`src/rtl/adc_spi_rx.sv`:
```
// adc_spi_rx: sample-rate pacer and serial ADC reader feeding the FIR filter.
// Each SAMPLE_DIV-clk period one 16-bit word is clocked out of the ADC
// (MSB first). The word is optionally converted from offset binary to
// two's complement, then presented on xOut with a one-clk sample strobe.
module adc_spi_rx #(
  parameter int SAMPLE_DIV = 128,
  parameter int SCLK_DIV   = 2,
  parameter int OFFSET_BIN = 1
) (
  input  logic        clk,
  input  logic        reset,
  input  logic        en,
  input  logic        adc_sdo,
  output logic        adc_cs_n,
  output logic        adc_sclk,
  output logic [15:0] xOut,
  output logic        sample,
  output logic        busy
);

  // A frame occupies 34*SCLK_DIV clks, so the period must be strictly longer.
  if (SCLK_DIV < 1 || SAMPLE_DIV <= 34 * SCLK_DIV) begin : g_param_error
    $error("adc_spi_rx: illegal SAMPLE_DIV/SCLK_DIV combination");
  end

  localparam int   PW  = $clog2(SAMPLE_DIV);
  localparam int   DW  = $clog2(2 * SCLK_DIV);
  localparam logic INV = (OFFSET_BIN != 0);

  typedef enum logic [2:0] {
    S_IDLE,
    S_SETUP,
    S_SHIFT,
    S_HOLD,
    S_WAIT
  } state_t;

  state_t        state, state_n;
  logic [PW-1:0] pcnt;
  logic [DW-1:0] dcnt, dcnt_n;
  logic [3:0]    bcnt, bcnt_n;
  logic [15:0]   sr;
  logic          pwrap;
  logic          shift_en;
  logic          frame_done;
  logic          active_n;

  assign pwrap    = (pcnt == PW'(SAMPLE_DIV - 1));
  assign active_n = (state_n == S_SETUP) || (state_n == S_SHIFT) || (state_n == S_HOLD);

  // Next-state and phase-counter decode for the frame sequencer.
  always_comb begin
    // NOTE: every combinational output gets a default first, so no path leaves it unassigned and no latch is inferred.
    state_n    = state;
    dcnt_n     = dcnt;
    bcnt_n     = bcnt;
    shift_en   = 1'b0;
    frame_done = 1'b0;
    unique case (state)
      S_IDLE: begin
        if (en) begin
          state_n = S_SETUP;
          dcnt_n  = '0;
        end
      end
      S_SETUP: begin
        if (dcnt == DW'(SCLK_DIV - 1)) begin
          state_n = S_SHIFT;
          dcnt_n  = '0;
          bcnt_n  = '0;
        end else begin
          dcnt_n = dcnt + 1'b1;
        end
      end
      S_SHIFT: begin
        // Rising sclk happens at the low-to-high half boundary of each bit.
        shift_en = (dcnt == DW'(SCLK_DIV - 1));
        if (dcnt == DW'(2 * SCLK_DIV - 1)) begin
          dcnt_n = '0;
          if (bcnt == 4'd15) state_n = S_HOLD;
          else               bcnt_n  = bcnt + 1'b1;
        end else begin
          dcnt_n = dcnt + 1'b1;
        end
      end
      S_HOLD: begin
        if (dcnt == DW'(SCLK_DIV - 1)) begin
          state_n    = S_WAIT;
          dcnt_n     = '0;
          frame_done = 1'b1;
        end else begin
          dcnt_n = dcnt + 1'b1;
        end
      end
      S_WAIT: begin
        // Frames only start on a period boundary, whatever en did meanwhile.
        if (pwrap) begin
          state_n = en ? S_SETUP : S_IDLE;
          dcnt_n  = '0;
        end
      end
      default: state_n = S_IDLE;
    endcase
  end

  // State, counters and shift register; pcnt is held at 0 while idle.
  always_ff @(posedge clk or negedge reset) begin
    // NOTE: sequential state uses non-blocking assignments so every register samples pre-edge values.
    if (!reset) begin
      state <= S_IDLE;
      pcnt  <= '0;
      dcnt  <= '0;
      bcnt  <= '0;
      sr    <= '0;
    end else begin
      state <= state_n;
      dcnt  <= dcnt_n;
      bcnt  <= bcnt_n;
      if (state == S_IDLE) pcnt <= '0;
      else if (pwrap)      pcnt <= '0;
      else                 pcnt <= pcnt + 1'b1;
      if (shift_en) sr <= {sr[14:0], adc_sdo};
    end
  end

  // Registered outputs, decoded from the next state so they align with it.
  always_ff @(posedge clk or negedge reset) begin
    if (!reset) begin
      adc_cs_n <= 1'b1;
      adc_sclk <= 1'b1;
      busy     <= 1'b0;
      sample   <= 1'b0;
      xOut     <= '0;
    end else begin
      adc_cs_n <= ~active_n;
      busy     <= active_n;
      adc_sclk <= ~((state_n == S_SHIFT) && (dcnt_n < DW'(SCLK_DIV)));
      sample   <= frame_done;
      if (frame_done) xOut <= {sr[15] ^ INV, sr[14:0]};
    end
  end

endmodule

```
`config.mk`:
```
export PLATFORM = asap7
export DESIGN_NAME = adc_spi_rx
export DESIGN_NICKNAME = d
export VERILOG_FILES = /design/src/rtl/adc_spi_rx.sv
export SDC_FILE = /design/constraint.sdc
export NUM_CORES = 1
export LEC_CHECK = 0
export ABC_AREA = 1
export BUFFER_PORTS_ARGS = -buffer_cell BUFx2_ASAP7_75t_R
export CORE_MARGIN = 0.75
export CORE_UTILIZATION = 25
export CORNER = BC
export CTS_BUF_LIST = BUFx4_ASAP7_75t_R
export CTS_CLUSTER_DIAMETER = 5
export DETAILED_ROUTE_END_ITERATION = 7
export HOLD_SLACK_MARGIN = 10.0
export MAX_ROUTING_LAYER = M5
export PLACE_DENSITY = 0.47
export SKIP_CTS_REPAIR_TIMING = 1
export SKIP_LAST_GASP = 1
export SYNTH_ARGS = -nofsm -noshare
export SYNTH_HDL_FRONTEND = slang
export SYNTH_SLANG_ARGS = --single-unit
```
`constraint.sdc`:
```
# times in ps, capacitances in fF
create_clock -name clk -period 360 [get_ports clk]
set_clock_uncertainty 15 [all_clocks]
set_input_delay 72 -clock clk [delete_from_list [all_inputs] [get_ports clk]]
set_output_delay 72 -clock clk [all_outputs]
set_load 5 [all_outputs]
```
`asap7_excerpts/config.mk`:
```
# From asap7/config.mk (excerpt)
# The design's config.mk overrides what is set with ?=.
export DONT_USE_CELLS          = *x1p*_ASAP7* *xp*_ASAP7*
export DONT_USE_CELLS          += SDF* ICG*
export IO_PLACER_H             ?= M4
export IO_PLACER_V             ?= M5
export PLACE_DENSITY ?= 0.60
export MIN_ROUTING_LAYER       ?= M2
export MIN_CLK_ROUTING_LAYER   ?= M4
export MAX_ROUTING_LAYER       ?= M7
```
`asap7_excerpts/tech.lef`:
```
# From asap7/lef/asap7_tech_1x_201209.lef (excerpt)
LAYER M1
  TYPE ROUTING ;
  DIRECTION VERTICAL ;
  PITCH 0.036 ;
  WIDTH 0.018 ;
END M1
LAYER M2
  TYPE ROUTING ;
  DIRECTION HORIZONTAL ;
  WIDTH 0.018 ;
  PITCH 0.045 0.036 ;
END M2
LAYER M3
  TYPE ROUTING ;
  DIRECTION VERTICAL ;
  PITCH 0.036 ;
  WIDTH 0.018 ;
END M3
LAYER M4
  TYPE ROUTING ;
  DIRECTION HORIZONTAL ;
  PITCH 0.048 ;
  WIDTH 0.024 ;
END M4
LAYER M5
  TYPE ROUTING ;
  DIRECTION VERTICAL ;
  PITCH 0.048 ;
  WIDTH 0.024 ;
END M5
LAYER M6
  TYPE ROUTING ;
  DIRECTION HORIZONTAL ;
  PITCH 0.064 ;
  WIDTH 0.032 ;
END M6
LAYER M7
  TYPE ROUTING ;
  DIRECTION VERTICAL ;
  PITCH 0.064 ;
  WIDTH 0.032 ;
  TYPE ROUTING ;
  DIRECTION VERTICAL ;
END M7
# From asap7/lef/asap7sc7p5t_28_R_1x_220121a.lef (excerpt)
SITE asap7sc7p5t
  CLASS CORE ;
  SIZE 0.054 BY 0.270 ;
END asap7sc7p5t
```
`asap7_excerpts/setRC.tcl`:
```
# From asap7/setRC.tcl (excerpt)
# Resistance in kohm and capacitance in fF, per um of wire. Final timing uses extracted values instead.
set_layer_rc -layer M2 -resistance 4.62311E-02 -capacitance 1.84542E-01
set_layer_rc -layer M3 -resistance 3.63251E-02 -capacitance 1.53955E-01
set_layer_rc -layer M4 -resistance 2.03083E-02 -capacitance 1.89434E-01
set_layer_rc -layer M5 -resistance 1.93005E-02 -capacitance 1.71593E-01
set_layer_rc -layer M6 -resistance 1.18619E-02 -capacitance 1.76146E-01
set_layer_rc -layer M7 -resistance 1.25311E-02 -capacitance 1.47030E-01
set_wire_rc -signal -resistance 3.23151E-02 -capacitance 1.73323E-01
set_wire_rc -clock -resistance 5.13971E-02 -capacitance 1.44549E-01
```
`asap7_excerpts/cells.lib`:
```
/* Parts of the Liberty data used for synthesis and timing (excerpt, values as in the source). It
   holds, for a selection of cell families, the type with the most total area after synthesis of run
   1. It also covers part of the worst setup path after layout of run 1. Delay tables are given for
   some arcs of that path, cut to the rows and columns near its slews and loads. The other tables
   are samples, cut to their first index points. All files have the units and conditions of the
   first. Everything else is left out. */
/* asap7/lib/NLDM/asap7sc7p5t_AO_RVT_FF_nldm_211120.lib.gz */
library (asap7sc7p5t_AO_RVT_FF_nldm_211120) {
  delay_model : table_lookup;
  capacitive_load_unit (1,ff);
  leakage_power_unit : "1pW";
  time_unit : "1ps";
  voltage_unit : "1V";
  nom_temperature : 0;
  nom_voltage : 0.77;
  operating_conditions (PVT_0P77V_0C) {
    process : 1;
    temperature : 0;
    voltage : 0.77;
  }
  lu_table_template (delay_template_7x7_x1) {
    variable_1 : input_net_transition;
    variable_2 : total_output_net_capacitance;
  }
  cell (AO21x1_ASAP7_75t_R) {
    area : 0.08748;
    leakage_power () {
      value : 82.0151;
    }
    pin (Y) {
      direction : output;
      function : "(A1 * A2) + (B)";
    }
    pin (A1) {
      direction : input;
      capacitance : 0.620008;
      rise_capacitance : 0.620008;
      fall_capacitance : 0.611597;
    }
    pin (A2) {
      direction : input;
      capacitance : 0.634173;
      rise_capacitance : 0.634173;
      fall_capacitance : 0.634001;
    }
    pin (B) {
      direction : input;
      capacitance : 0.634463;
      rise_capacitance : 0.626818;
      fall_capacitance : 0.634463;
    }
  }
  cell (AO21x2_ASAP7_75t_R) {
    area : 0.10206;
    pin (Y) {
      direction : output;
      function : "(A1 * A2) + (B)";
      timing () {
        related_pin : "A2";
        timing_sense : positive_unate;
        timing_type : combinational;
        cell_rise (delay_template_7x7_x1) {
          index_1 ("40, 80, 160");
          index_2 ("1.44, 2.88, 5.76");
          values ( \
            "22.9414, 25.502, 29.9545", \
            "27.7747, 30.4032, 34.8592", \
            "33.9105, 36.7729, 41.346" \
          );
        }
      }
    }
    pin (A1) {
      direction : input;
      capacitance : 0.619635;
      rise_capacitance : 0.619635;
      fall_capacitance : 0.612907;
    }
    pin (A2) {
      direction : input;
      capacitance : 0.635558;
      rise_capacitance : 0.635482;
      fall_capacitance : 0.635558;
    }
    pin (B) {
      direction : input;
      capacitance : 0.635811;
      rise_capacitance : 0.628616;
      fall_capacitance : 0.635811;
    }
  }
}
/* asap7/lib/NLDM/asap7sc7p5t_OA_RVT_FF_nldm_211120.lib.gz */
library (asap7sc7p5t_OA_RVT_FF_nldm_211120) {
  cell (OAI21x1_ASAP7_75t_R) {
    area : 0.11664;
    leakage_power () {
      value : 91.5746;
    }
    pin (Y) {
      direction : output;
      function : "(!A1 * !A2) + (!B)";
    }
    pin (A1) {
      direction : input;
      capacitance : 1.23921;
      rise_capacitance : 1.23921;
      fall_capacitance : 1.22492;
    }
    pin (A2) {
      direction : input;
      capacitance : 1.07892;
      rise_capacitance : 1.07761;
      fall_capacitance : 1.07892;
    }
    pin (B) {
      direction : input;
      capacitance : 1.37889;
      rise_capacitance : 1.37827;
      fall_capacitance : 1.37889;
    }
  }
}
/* asap7/lib/NLDM/asap7sc7p5t_SIMPLE_RVT_FF_nldm_211120.lib.gz */
library (asap7sc7p5t_SIMPLE_RVT_FF_nldm_250407) {
  lu_table_template (delay_template_7x7) {
    variable_1 : input_net_transition;
    variable_2 : total_output_net_capacitance;
  }
  cell (NAND2x2_ASAP7_75t_R) {
    area : 0.1458;
    pin (Y) {
      direction : output;
      function : "(!A) + (!B)";
      timing () {
        related_pin : "A";
        timing_sense : negative_unate;
        timing_type : combinational;
        cell_rise (delay_template_7x7) {
          index_1 ("40, 80");
          index_2 ("23.04, 46.08");
          values ( \
            "48.88, 79.4439", \
            "62.9085, 93.5507" \
          );
        }
      }
    }
    pin (A) {
      direction : input;
      capacitance : 2.09909;
      rise_capacitance : 2.09909;
      fall_capacitance : 2.03619;
    }
    pin (B) {
      direction : input;
      capacitance : 2.22176;
      rise_capacitance : 2.21795;
      fall_capacitance : 2.22176;
    }
  }
  cell (NOR2x1_ASAP7_75t_R) {
    area : 0.08748;
    cell_leakage_power : 45.8729;
    leakage_power () {
      value : 45.8729;
    }
    pin (Y) {
      direction : output;
      function : "(!A * !B)";
    }
    pin (A) {
      direction : input;
      capacitance : 1.08944;
      rise_capacitance : 1.05275;
      fall_capacitance : 1.08944;
    }
    pin (B) {
      direction : input;
      capacitance : 1.10419;
      rise_capacitance : 1.10419;
      fall_capacitance : 1.10223;
    }
  }
  cell (NOR2x2_ASAP7_75t_R) {
    area : 0.1458;
    pin (Y) {
      direction : output;
      function : "(!A * !B)";
      timing () {
        related_pin : "A";
        timing_sense : negative_unate;
        timing_type : combinational;
        cell_fall (delay_template_7x7) {
          index_1 ("40, 80");
          index_2 ("5.76, 11.52, 23.04");
          values ( \
            "21.8272, 29.9906, 43.7167", \
            "28.4557, 39.1611, 55.9979" \
          );
        }
      }
    }
    pin (A) {
      direction : input;
      capacitance : 2.10831;
      rise_capacitance : 2.03878;
      fall_capacitance : 2.10831;
    }
    pin (B) {
      direction : input;
      capacitance : 2.22658;
      rise_capacitance : 2.22658;
      fall_capacitance : 2.22236;
    }
  }
}
/* asap7/lib/NLDM/asap7sc7p5t_SEQ_RVT_FF_nldm_220123.lib */
library (asap7sc7p5t_SEQ_RVT_FF_nldm_220123) {
  lu_table_template (delay_template_7x7) {
    variable_1 : input_net_transition;
    variable_2 : total_output_net_capacitance;
  }
  power_lut_template (passive_power_template_7x1) {
    variable_1 : input_transition_time;
  }
  cell (DFFASRHQNx1_ASAP7_75t_R) {
    area : 0.37908;
    leakage_power () {
      value : 190.671;
    }
    pin (QN) {
      direction : output;
      function : "IQN";
      timing () {
        related_pin : "CLK";
        timing_sense : non_unate;
        timing_type : rising_edge;
        cell_rise (delay_template_7x7) {
          index_1 ("20, 40");
          index_2 ("2.88, 5.76, 11.52");
          values ( \
            "50.5411, 60.2201, 76.7139", \
            "54.4694, 64.1477, 80.6348" \
          );
        }
      }
    }
    pin (CLK) {
      direction : input;
      capacitance : 0.503152;
      rise_capacitance : 0.503152;
      fall_capacitance : 0.502958;
      internal_power () {
        when : "(!D * !RESETN * !SETN * !QN)";
        rise_power (passive_power_template_7x1) {
          index_1 ("5, 10, 20");
          values ( \
            "0.3345, 0.32966, 0.324972" \
          );
        }
      }
    }
    pin (D) {
      direction : input;
      capacitance : 0.623429;
      rise_capacitance : 0.623429;
      fall_capacitance : 0.620511;
    }
    pin (RESETN) {
      direction : input;
      capacitance : 0.802909;
      rise_capacitance : 0.802909;
      fall_capacitance : 0.800303;
    }
    pin (SETN) {
      direction : input;
      capacitance : 1.16446;
      rise_capacitance : 1.16211;
      fall_capacitance : 1.16446;
    }
    ff (IQN,IQNN) {
      clear : "!SETN";
      clocked_on : "CLK";
      next_state : "!D";
      preset : "!RESETN";
    }
  }
}
```
### Yosys cells after proc, flatten, opt, wreduce, memory -nomap -nowiden

Cells that the tools add are included.

| storage, ports and cells | value |
|---|---|
| bits in registers | 52 |
| output and inout port bits | 20 |

| operators by class | value |
|---|---|
| equality and inequality tests | 14 |
| order comparisons | 1 |
| add/subtract/negate cells | 3 |
| bitwise operators | 3 |
| mux-type cells | 22 |
| reduce and logical (&&, ||, !) cells | 7 |

Operator list:

| cell | number |
|---|---|
| 3-bit two-way mux | 6 |
| 3-bit one-hot mux with 5 select lines | 1 |
| 7-bit two-way mux | 2 |
| 3-bit by 2-bit == test with 1-bit output, second input constant | 4 |
| 4-bit two-way mux | 3 |
| 2-bit two-way mux | 4 |
| 2-bit one-hot mux with 4 select lines | 1 |
| 4-bit one-hot mux with 2 select lines | 1 |
| 7-bit by 1-bit adder with 7-bit output, second input constant | 1 |
| 7-bit == test, second input constant | 1 |
| 3-bit by 1-bit == test with 1-bit output, second input constant | 2 |
| 2-bit != test, second input constant | 3 |
| 4-bit by 1-bit adder with 4-bit output, second input constant | 1 |
| 4-bit == test, second input constant | 1 |
| 1-bit two-way mux | 4 |
| 4-bit AND reduction | 1 |
| 3-bit == test, second input constant | 1 |
| 3-bit logical NOT | 1 |
| 1-bit inverter | 3 |
| 2-bit by 1-bit adder with 2-bit output, second input constant | 1 |
| 2-bit by 1-bit == test with 1-bit output, second input constant | 1 |
| 2-bit == test, second input constant | 1 |
| 1-bit logical OR | 2 |
| 2-bit < comparator, second input constant | 1 |
| other kinds (3) | 3 |

### Depth between registers and ports, before layout

Gate-level depths: netlist of run 1.

| logic depth | value |
|---|---|
| depth in word-level cells | 8 |
| depth in mapped cells | 8 |
| mapped depth without buffers | 7 |

### Worst setup path after synthesis of run 1

OpenSTA, ideal clock, no wires.

| timing path | value |
|---|---|
| path type | register to register |
| start point | register state[1] |
| end point | register adc_sclk |
| buffers on the path | 1 |
| stages on the path, launching flop included | 9 |
| data arrival time | 151.0 ps |
| period minus slack after synthesis | 181.1 ps |
| path slack | 178.9 ps |
| required time | 330.0 ps |
| library setup time | 15.0 ps |
| path through | DFFASRHQNx1 -> INVx2 -> NAND3x2 -> INVx4 -> NAND2x2 -> BUFx6f -> NAND2x1 -> OAI21x1 -> NAND2x1 |

| between the ends | value |
|---|---|
| word-level cells in the longest chain between the ends | 6 |
| elaborated cells between the ends (all ways) | 18 |
| classes of those cells | order compare: 1; eq/ne: 5; mux: 8; bitwise: 1; reduce/logical: 3 |

Ends and longest elaborated chain:

| item | line | text |
|---|---|---|
| start: declaration | 38 | `state_t state, state_n;` |
| start signal: assignment | 116 | `state <= state_n;` |
| 3-bit by 2-bit == test with 1-bit output (tied with other cells) | 59 | `unique case (state)` |
| 2-bit OR reduction (no source line) / 3-bit two-way mux (equally long branches) | n/a |  |
| 2-bit one-hot mux with 4 select lines / 3-bit one-hot mux with 5 select lines (equally long branches) | 59 |  |
| 2-bit < comparator / 3-bit by 2-bit == test with 1-bit output (equally long branches) | 137 | `adc_sclk <= ~((state_n == S_SHIFT) && (dcnt_n < DW'(SCLK_DIV)));` |
| 1-bit logical AND (*) | 137 |  |
| 1-bit inverter (*) | 137 |  |
| end signal: assignment | 137 |  |
| end: declaration | 15 | `output logic adc_sclk,` |

Mark *: on every way between the ends. The rest lies on a longest branch, timed or not.
A chain may end at the register's enable or synchronous reset.

### Worst setup path in the final report of run 1

| timing path | value |
|---|---|
| start point | register dcnt[0] |
| end point | register xOut[14] |

| between the ends | value |
|---|---|
| word-level cells in the longest chain between the ends | 3 |

Ends and longest elaborated chain:

| item | line | text |
|---|---|---|
| start: declaration | 40 | `logic [DW-1:0] dcnt, dcnt_n;` |
| start signal: assignment | 117 | `dcnt <= dcnt_n;` |
| 2-bit by 1-bit == test with 1-bit output | 87 | `if (dcnt == DW'(SCLK_DIV - 1)) begin` |
| 1-bit two-way mux | 87 |  |
| 1-bit two-way mux | 59 |  |
| end signal: assignment | 139 | `if (frame_done) xOut <= {sr[15] ^ INV, sr[14:0]};` |
| end: declaration | 16 | `output logic [15:0] xOut,` |

Every way passes these cells.

### The excerpt's cells in the synthesized netlist of run 1

Instances and area:

| library cell | number | area (um^2) |
|---|---|---|
| DFFASRHQNx1 | 52 | 19.712 |
| OAI21x1 | 26 | 3.033 |
| AO21x1 | 34 | 2.974 |
| NOR2x1 | 32 | 2.799 |
| NAND2x2 | 5 | 0.729 |
| AO21x2 | 4 | 0.408 |
| NOR2x2 | 2 | 0.292 |
| types not in the excerpt (18) | 87 | 6.736 |
| all cells | 242 | 36.683 |

### Worst setup path after layout of run 1, arc by arc

Extracted parasitics: loads include the wires, and delays are computed at the effective capacitance, not at the whole load.

| start of the path | value |
|---|---|
| path type | register to register |
| clock arrival at the launching flip-flop | 43.4 ps |

Arc by arc:

| library cell | timing arc | edge in and out | input wire delay (ps) | input slew (ps) | load capacitance (fF) | arc delay (ps) | output arrival (ps) |
|---|---|---|---|---|---|---|---|
| DFFASRHQNx1 | CLK to QN | rise to rise | 0.0 | 21.3 | 6.48 | 62.2 | 105.6 |
| NOR2x2 | A to Y | rise to fall | 0.7 | 49.3 | 15.66 | 35.5 | 141.8 |
| NAND2x2 | A to Y | fall to rise | 2.6 | 54.3 | 33.91 | 66.0 | 210.4 |
| AO21x2 | A2 to Y | rise to rise | 5.2 | 118.3 | 0.68 | 29.3 | 244.9 |

| at the end point | value |
|---|---|
| data arrival time | 245.0 ps |
| required time | 377.6 ps |
| path slack | 132.6 ps |

==> results of run 1 <==
[sequential cells by signal (all words and copies together) (netlist names)]
register / cells
adc_cs_n: 1
bcnt: 4
busy: 1
xOut: 16
sr: 16
adc_sclk: 1
pcnt: 7
sample: 1
state: 3
dcnt: 2
[through the flow]
stage / util [%] / worst slack (ps) / cells / total power [mW]
global route: 30.0 / 123 / 405 / 0.288
floorplan: - / 179 / 293 / 0.165
detailed placement: 29.5 / 134 / 397 / 0.171
CTS: 30.0 / 132 / 405 / 0.280
global placement: 29.5 / 137 / 397 / 0.171
finish: 30.0 / 133 / 405 / 0.276
[layout by cell type, fill, tap and decap left out, drive strengths merged]
cell | Yosys | final
XOR2 | 2 | 2
OA21 | 2 | 2
BUF | 7 | 28
NAND2 | 20 | 20
NOR3 | 1 | 1
NOR2 | 34 | 34
AND2 | 4 | 4
TIEHI | 1 | 52
AND3 | 4 | 4
DFFASRHQN | 52 | 52
NAND3 | 2 | 2
AO21 | 38 | 38
OR2 | 3 | 3
AOI21 | 4 | 4
OAI21 | 26 | 26
INV | 42 | 45
[worst max-delay path, stage by stage, from the launching register on]
cell	delay, ps
DFFASRHQNx1	62
NOR2x2	36
NAND2x2	66
AO21x2	29
[worst paths after layout]
check                                     from              endpoint  slack, ps  depth (start not counted)
min                         sr[11]$_DFFE_PN0P_    sr[12]$_DFFE_PN0P_         24                          1
max in group asynchronous                reset    adc_sclk$_DFF_PN1_        228                          1
max reg2reg                dcnt[0]$_DFFE_PN0P_  xOut[14]$_DFFE_PN0P_        133                          3
min reg2reg                 sr[11]$_DFFE_PN0P_    sr[12]$_DFFE_PN0P_         24                          1
min in group asynchronous                reset   bcnt[1]$_DFFE_PN0P_         45                          1
max                        dcnt[0]$_DFFE_PN0P_  xOut[14]$_DFFE_PN0P_        133                          3
[area by class of cell]
| cell class | instances | area share (%) |
|---|---|---|
| flip-flops and latches | 52 | 45.8 |
| clock buffers | 5 | 1.18 |
| inverters | 42 | 4.64 |
| tie cells | 52 | 5.28 |
| clock inverters | 3 | 0.508 |
| well taps | 88 | 5.96 |
| multi-input cells | 140 | 32.8 |
| repair buffers | 23 | 3.89 |
[power breakdown]
group / internal, mW / total, mW / switching [mW] / leakage, nW
Clock: 0.0378 / 0.110 / 0.0725 / 0.527
Sequential: 0.148 / 0.151 / 0.00334 / 5.82
Combinational: 0.00347 / 0.0152 / 0.0117 / 13.9
[cells by family after synthesis]
logic type	Yosys count	synth area share, %
AOI/OAI and AO/OA	70	19.3
DFF	52	53.7
xor gates and xnor gates	2	0.874
and+or+nand+nor	68	18.3
other	1	0.119
buffers and inverters	49	7.67
[layer usage]
metal,routed length [um],GRT usage (%)
M2,237,9.08
M3,242,7.38
M4,26,1.25
M5,20,1.61
M6,0,-
M7,0,-
==> flow_metrics.env, run 1 <==
export IMPL_grt_ovfl_total=0
export IMPL_grt_max_degree=53
export IMPL_synthFlopType="DFFASRHQNx1"
export IMPL_drtIter0Drc=39
export IMPL_seq_area_frac_synth_pct=53.7
export IMPL_crit_required_ps=378
export IMPL_die_width_um=13.6
export IMPL_htree_num_levels=2
export IMPL_portBuffers=23
export IMPL_pin_count=24
export IMPL_finalSetupViolCount=0
export IMPL_synthTopCellsByCount="52 x DFFASRHQNx1, 37 x INVx1, 34 x AO21x1"
export IMPL_area_delta_synth_final_pct=17.4
export IMPL_grt_pass1_vias=2013
export IMPL_cts_tree="done"
export IMPL_worstMarginPinSlew_ps=175
export IMPL_num_rows=44
export IMPL_cp_start_kind="flop"
export IMPL_yosysWarningCount=1
export IMPL_netlist_instances=242
export IMPL_drv_cap=0
export IMPL_synth_top_area_share_pct=53.7
export IMPL_synthTopCellsByArea="DFFASRHQNx1 54%, OAI21x1 8.3%, AO21x1 8.1%, NOR2x1 7.6%, INVx1 4.4%"
export IMPL_path_clk_slew_ps=23
export IMPL_powerDensity_nw_per_um2=6420
export IMPL_core_area_um2=144
export IMPL_syn_area_um2=36.7
export IMPL_multi_input_area_um2=14.1
export IMPL_fin_crit_sh_pct=63.2
export IMPL_clkSinkCount=52
export IMPL_grt_setup_unrepaired="false"
export IMPL_cts_max_path_buffers=2
export IMPL_fin_setup_tns_ps=0
export IMPL_path_class="flop to flop"
export IMPL_min_period_ps=227
export IMPL_ys_types=25
export IMPL_drcViolationCount=0
export IMPL_seqCellArea_um2=19.7
export IMPL_synth_area_per_cell_um2=0.152
export IMPL_min_path_type="flop to flop"
export IMPL_yosys_area_top_type="DFFASRHQNx1"
export IMPL_wl_per_cell_um=1.30
export IMPL_yosysMostFrequentCell="DFFASRHQNx1"
export IMPL_clock_latency_ps=44
export IMPL_worst_slew_margin_rel_pct=45.4
export IMPL_dp_hpwl_um=370
export IMPL_gp_congestion=0.554
export IMPL_design_area_um2=43.1
export IMPL_async_reset_ff_share_pct=100
export IMPL_max_freq_ghz=4.40
export IMPL_n_antenna_cell=0
export IMPL_root_buffer="BUFx4"
export IMPL_p_leak_nw=20.2
export IMPL_num_nets_final=320
export IMPL_vias_per_cell=5.09
export IMPL_die_area_um2=185
export IMPL_die_height_um=13.6
export IMPL_postRouteAntennaNets=0
export IMPL_worst_ir_drop_vdd_uv=1710
export IMPL_hold_viol=0
export IMPL_grt_usage_pct=5.11
export IMPL_drive_above_1_share_pct=18.6
export IMPL_ys_ff_latch=52
export IMPL_cts_made_buffers=5
export IMPL_timing_hold_ws_ps=24.4
export IMPL_initial_core_util_pct=25.5
export IMPL_routed_wl_um=526
export IMPL_end_kind="flop"
export IMPL_slew_violations=0
export IMPL_drt_pass1_iterations=2
export IMPL_cp_max_fo=34
export IMPL_dpl_instance_area_um2=42.3
export IMPL_fill_cells=690
export IMPL_vias=2063
export IMPL_critPathArrivalTime_ps=245
export IMPL_grt_pass1_wl_um=914
export IMPL_outcome="completed"
No activity file was read; power rests on OpenSTA's default activity.
==> run 2, diff against run 1 <==
--- a/config.mk
+++ b/config.mk
@@ -5,7 +5,7 @@
 export SDC_FILE = /design/constraint.sdc
 export NUM_CORES = 1
 export LEC_CHECK = 0
-export ABC_AREA = 1
+export ABC_AREA = 0
 export BUFFER_PORTS_ARGS = -buffer_cell BUFx2_ASAP7_75t_R
 export CORE_MARGIN = 0.75
 export CORE_UTILIZATION = 25
@@ -15,7 +15,7 @@
 export DETAILED_ROUTE_END_ITERATION = 7
 export HOLD_SLACK_MARGIN = 10.0
 export MAX_ROUTING_LAYER = M5
-export PLACE_DENSITY = 0.47
+export PLACE_DENSITY = 0.49
 export SKIP_CTS_REPAIR_TIMING = 1
 export SKIP_LAST_GASP = 1
 export SYNTH_ARGS = -nofsm -noshare
==> constraint.sdc (replaced) <==
# times in ps, capacitances in fF
create_clock -name clk -period 190 [get_ports clk]
set_clock_uncertainty 15 [all_clocks]
set_input_delay 38 -clock clk [delete_from_list [all_inputs] [get_ports clk]]
set_output_delay 38 -clock clk [all_outputs]
set_load 5 [all_outputs]
==> run 2 against run 1 <==
First-iteration DRC count did not move. Critical path depth rose by 1. Sequential share of layout area fell by 1.9 points. Count of clock-buffer cells in the layout did not move. Register-to-register slack got worse by 130 ps. Global-route usage rose by 0.51 points. Sequential power rose by 89%. Largest cell class unchanged.
==> flow_metrics.env, run 2 <==
export IMPL_drv_cap=0
export IMPL_clkSinkCount=52
export IMPL_finalSetupViolCount=0
export IMPL_cp_start_kind="flop"
export IMPL_wl_per_cell_um=1.47
export IMPL_async_reset_ff_share_pct=100
export IMPL_gp_congestion=0.563
export IMPL_synthTopCellsByCount="52 x DFFASRHQNx1, 39 x AND2x2, 31 x AOI21x1, 31 x INVx1, 9 x AND3x1"
export IMPL_die_width_um=13.5
export IMPL_yosysMostFrequentCell="DFFASRHQNx1"
export IMPL_critical_path_startpoint="pcnt[1]$_DFF_PN0_"
export IMPL_die_height_um=13.5
export IMPL_powerDensity_nw_per_um2=11900
export IMPL_min_period_ps=185
export IMPL_core_area_um2=142
export IMPL_num_rows=44
export IMPL_vias_per_cell=5.50
export IMPL_cts_made_buffers=5
export IMPL_ys_ff_latch=52
export IMPL_critPathArrivalTime_ps=202
export IMPL_num_nets_final=330
export IMPL_worst_slew_margin_rel_pct=82.8
export IMPL_layout_common_cells="52 x DFFASRHQNx1, 52 x TIEHIx1, 39 x AND2x2"
export IMPL_cp_max_fo=4
export IMPL_initial_core_util_pct=25.4
export IMPL_synthTopCellsByArea="DFFASRHQNx1 54%, AOI21x1 10%, AND2x2 9.4%, INVx1 3.7%, AND3x1 2.2%"
export IMPL_seqCellArea_um2=19.7
export IMPL_synth_area_per_cell_um2=0.159
export IMPL_seqPwrFrac_pct=53.6
export IMPL_grt_setup_unrepaired="false"
export IMPL_htree_num_levels=2
export IMPL_synth_top_area_share_pct=54.5
export IMPL_grt_pass1_wl_mm=1.01
export IMPL_worstMarginPinSlew_ps=55.2
export IMPL_rr_endpoint="busy$_DFF_PN0_"
export IMPL_min_path_type="input pin to async pin"
export IMPL_fin_crit_sh_pct=97.6
export IMPL_p_switching_mw=0.172
export IMPL_cts_tree="done"
export IMPL_dpl_instance_area_um2=43.4
export IMPL_pin_count=24
export IMPL_postRouteAntennaNets=0
export IMPL_max_freq_ghz=5.39
export IMPL_intPower_mw=0.361
export IMPL_timing_hold_ws_ps=11.0
export IMPL_seq_area_frac_synth_pct=54.5
export IMPL_syn_area_um2=36.2
export IMPL_end_kind="flop"
export IMPL_portBuffers=23
export IMPL_synthFlopType="DFFASRHQNx1"
export IMPL_clock_latency_ps=45
export IMPL_root_buffer="BUFx4"
export IMPL_rr_startpoint="pcnt[1]$_DFF_PN0_"
export IMPL_p_comb_share_pct=5.3
export IMPL_routed_wl_um=612
export IMPL_dp_slack_ps=4.29
export IMPL_die_area_um2=183
export IMPL_dp_hpwl_um=438
export IMPL_slew_violations=0
export IMPL_cts_max_path_buffers=2
export IMPL_grt_pass1_vias=2165
export IMPL_clkPwrFrac_pct=41.1
export IMPL_largestRegisters="sr x16, xOut x16, pcnt x7"
export IMPL_n_antenna_cell=0
export IMPL_drtIter0Drc=39
export IMPL_ys_types=30
export IMPL_outcome="completed"
export IMPL_swShare_pct=32.2
export IMPL_fin_setup_tns_ps=0
export IMPL_r2r_cells=4
export IMPL_crit_required_ps=207
export IMPL_yosysWarningCount=1
export IMPL_drive_above_1_share_pct=36.7
export IMPL_hold_viol=0
export IMPL_grt_ovfl_total=0
export IMPL_netlist_instances=228
export IMPL_drcViolationCount=0
export IMPL_crit_end="busy$_DFF_PN0_"
export IMPL_drt_pass1_iterations=2
export IMPL_p_leak_nw=23.9
export IMPL_worst_ir_drop_vdd_uv=3540
export IMPL_path_class="flop to flop"
export IMPL_reg2reg_slack_ps=5
export IMPL_multi_input_area_um2=13.9
export IMPL_area_delta_synth_final_pct=24.1
export IMPL_grt_max_degree=27
export IMPL_grt_usage_pct=5.62
export IMPL_finalPower_mw=0.533
export IMPL_path_clk_slew_ps=23
export IMPL_yosys_area_top_type="DFFASRHQNx1"
export IMPL_fill_cells=697
export IMPL_setup_ws_ps=4.59
export IMPL_design_area_um2=44.9
export IMPL_vias=2281
-- run 2: worst min path at each step --
stage | from | to | slack [ps] | cells past startpoint
after floorplan | reset | adc_cs_n$_DFF_PN1_ | -3 | 0
after global placement | sr[15]$_DFFE_PN0P_ | sr[15]$_DFFE_PN0P_ | 24 | 1
after detailed placement | sr[15]$_DFFE_PN0P_ | sr[15]$_DFFE_PN0P_ | 25 | 1
after CTS | reset | xOut[13]$_DFFE_PN0P_ | -17 | 1
after global routing | adc_sdo | sr[0]$_DFFE_PN0P_ | 11 | 4
final | reset | xOut[5]$_DFFE_PN0P_ | 11 | 4
-- run 2: power groups by stage --
stage	Sequential, mW	Combinational [mW]	Clock [mW]
floorplan	0.294	0.0133	0
global placement	0.295	0.0253	0
detailed placement	0.295	0.0256	0
CTS	0.286	0.0257	0.228
global route	0.286	0.0312	0.236
finish	0.286	0.0285	0.219
-- run 2: critical path, stage by stage, from the launching register on --
cell         delay (ps)
DFFASRHQNx1          46
OR5x1                42
OA31x2               24
OAI22x1              20
OR2x4                25
-- run 2: cell type report --
type	count	share of cell area, %
Tie cell	52	5.06
Clock buffer	5	1.14
Inverter	33	3.34
Clock inverter	3	0.584
Tap cell	88	5.71
Multi-Input combinational cell	132	31.0
Sequential cell	52	43.9
Timing Repair Buffer	50	9.29
-- run 2: metrics by stage --
stage	std cells	utilization [%]
after floorplan	279	-
after global placement	398	30.5
after detailed placement	398	30.5
after CTS	406	31.1
after global routing	415	31.5
final	415	31.5
-- run 2: per-layer routing --
metal	vias to the layer above	track usage (%)	wire [um]
M1	884	-	-
M2	1314	10.0	266
M3	66	8.45	299
M4	17	1.40	32
M5	0	1.21	13
M6	0	-	0
M7	-	-	0
-- run 2: cells by family after synthesis --
family	count (synthesis)	synth area share, %
simple gates	76	19.6
xor+xnor	1	0.443
buf+inv	43	6.97
other cells	1	0.121
flops	52	54.5
compound gates	55	18.4
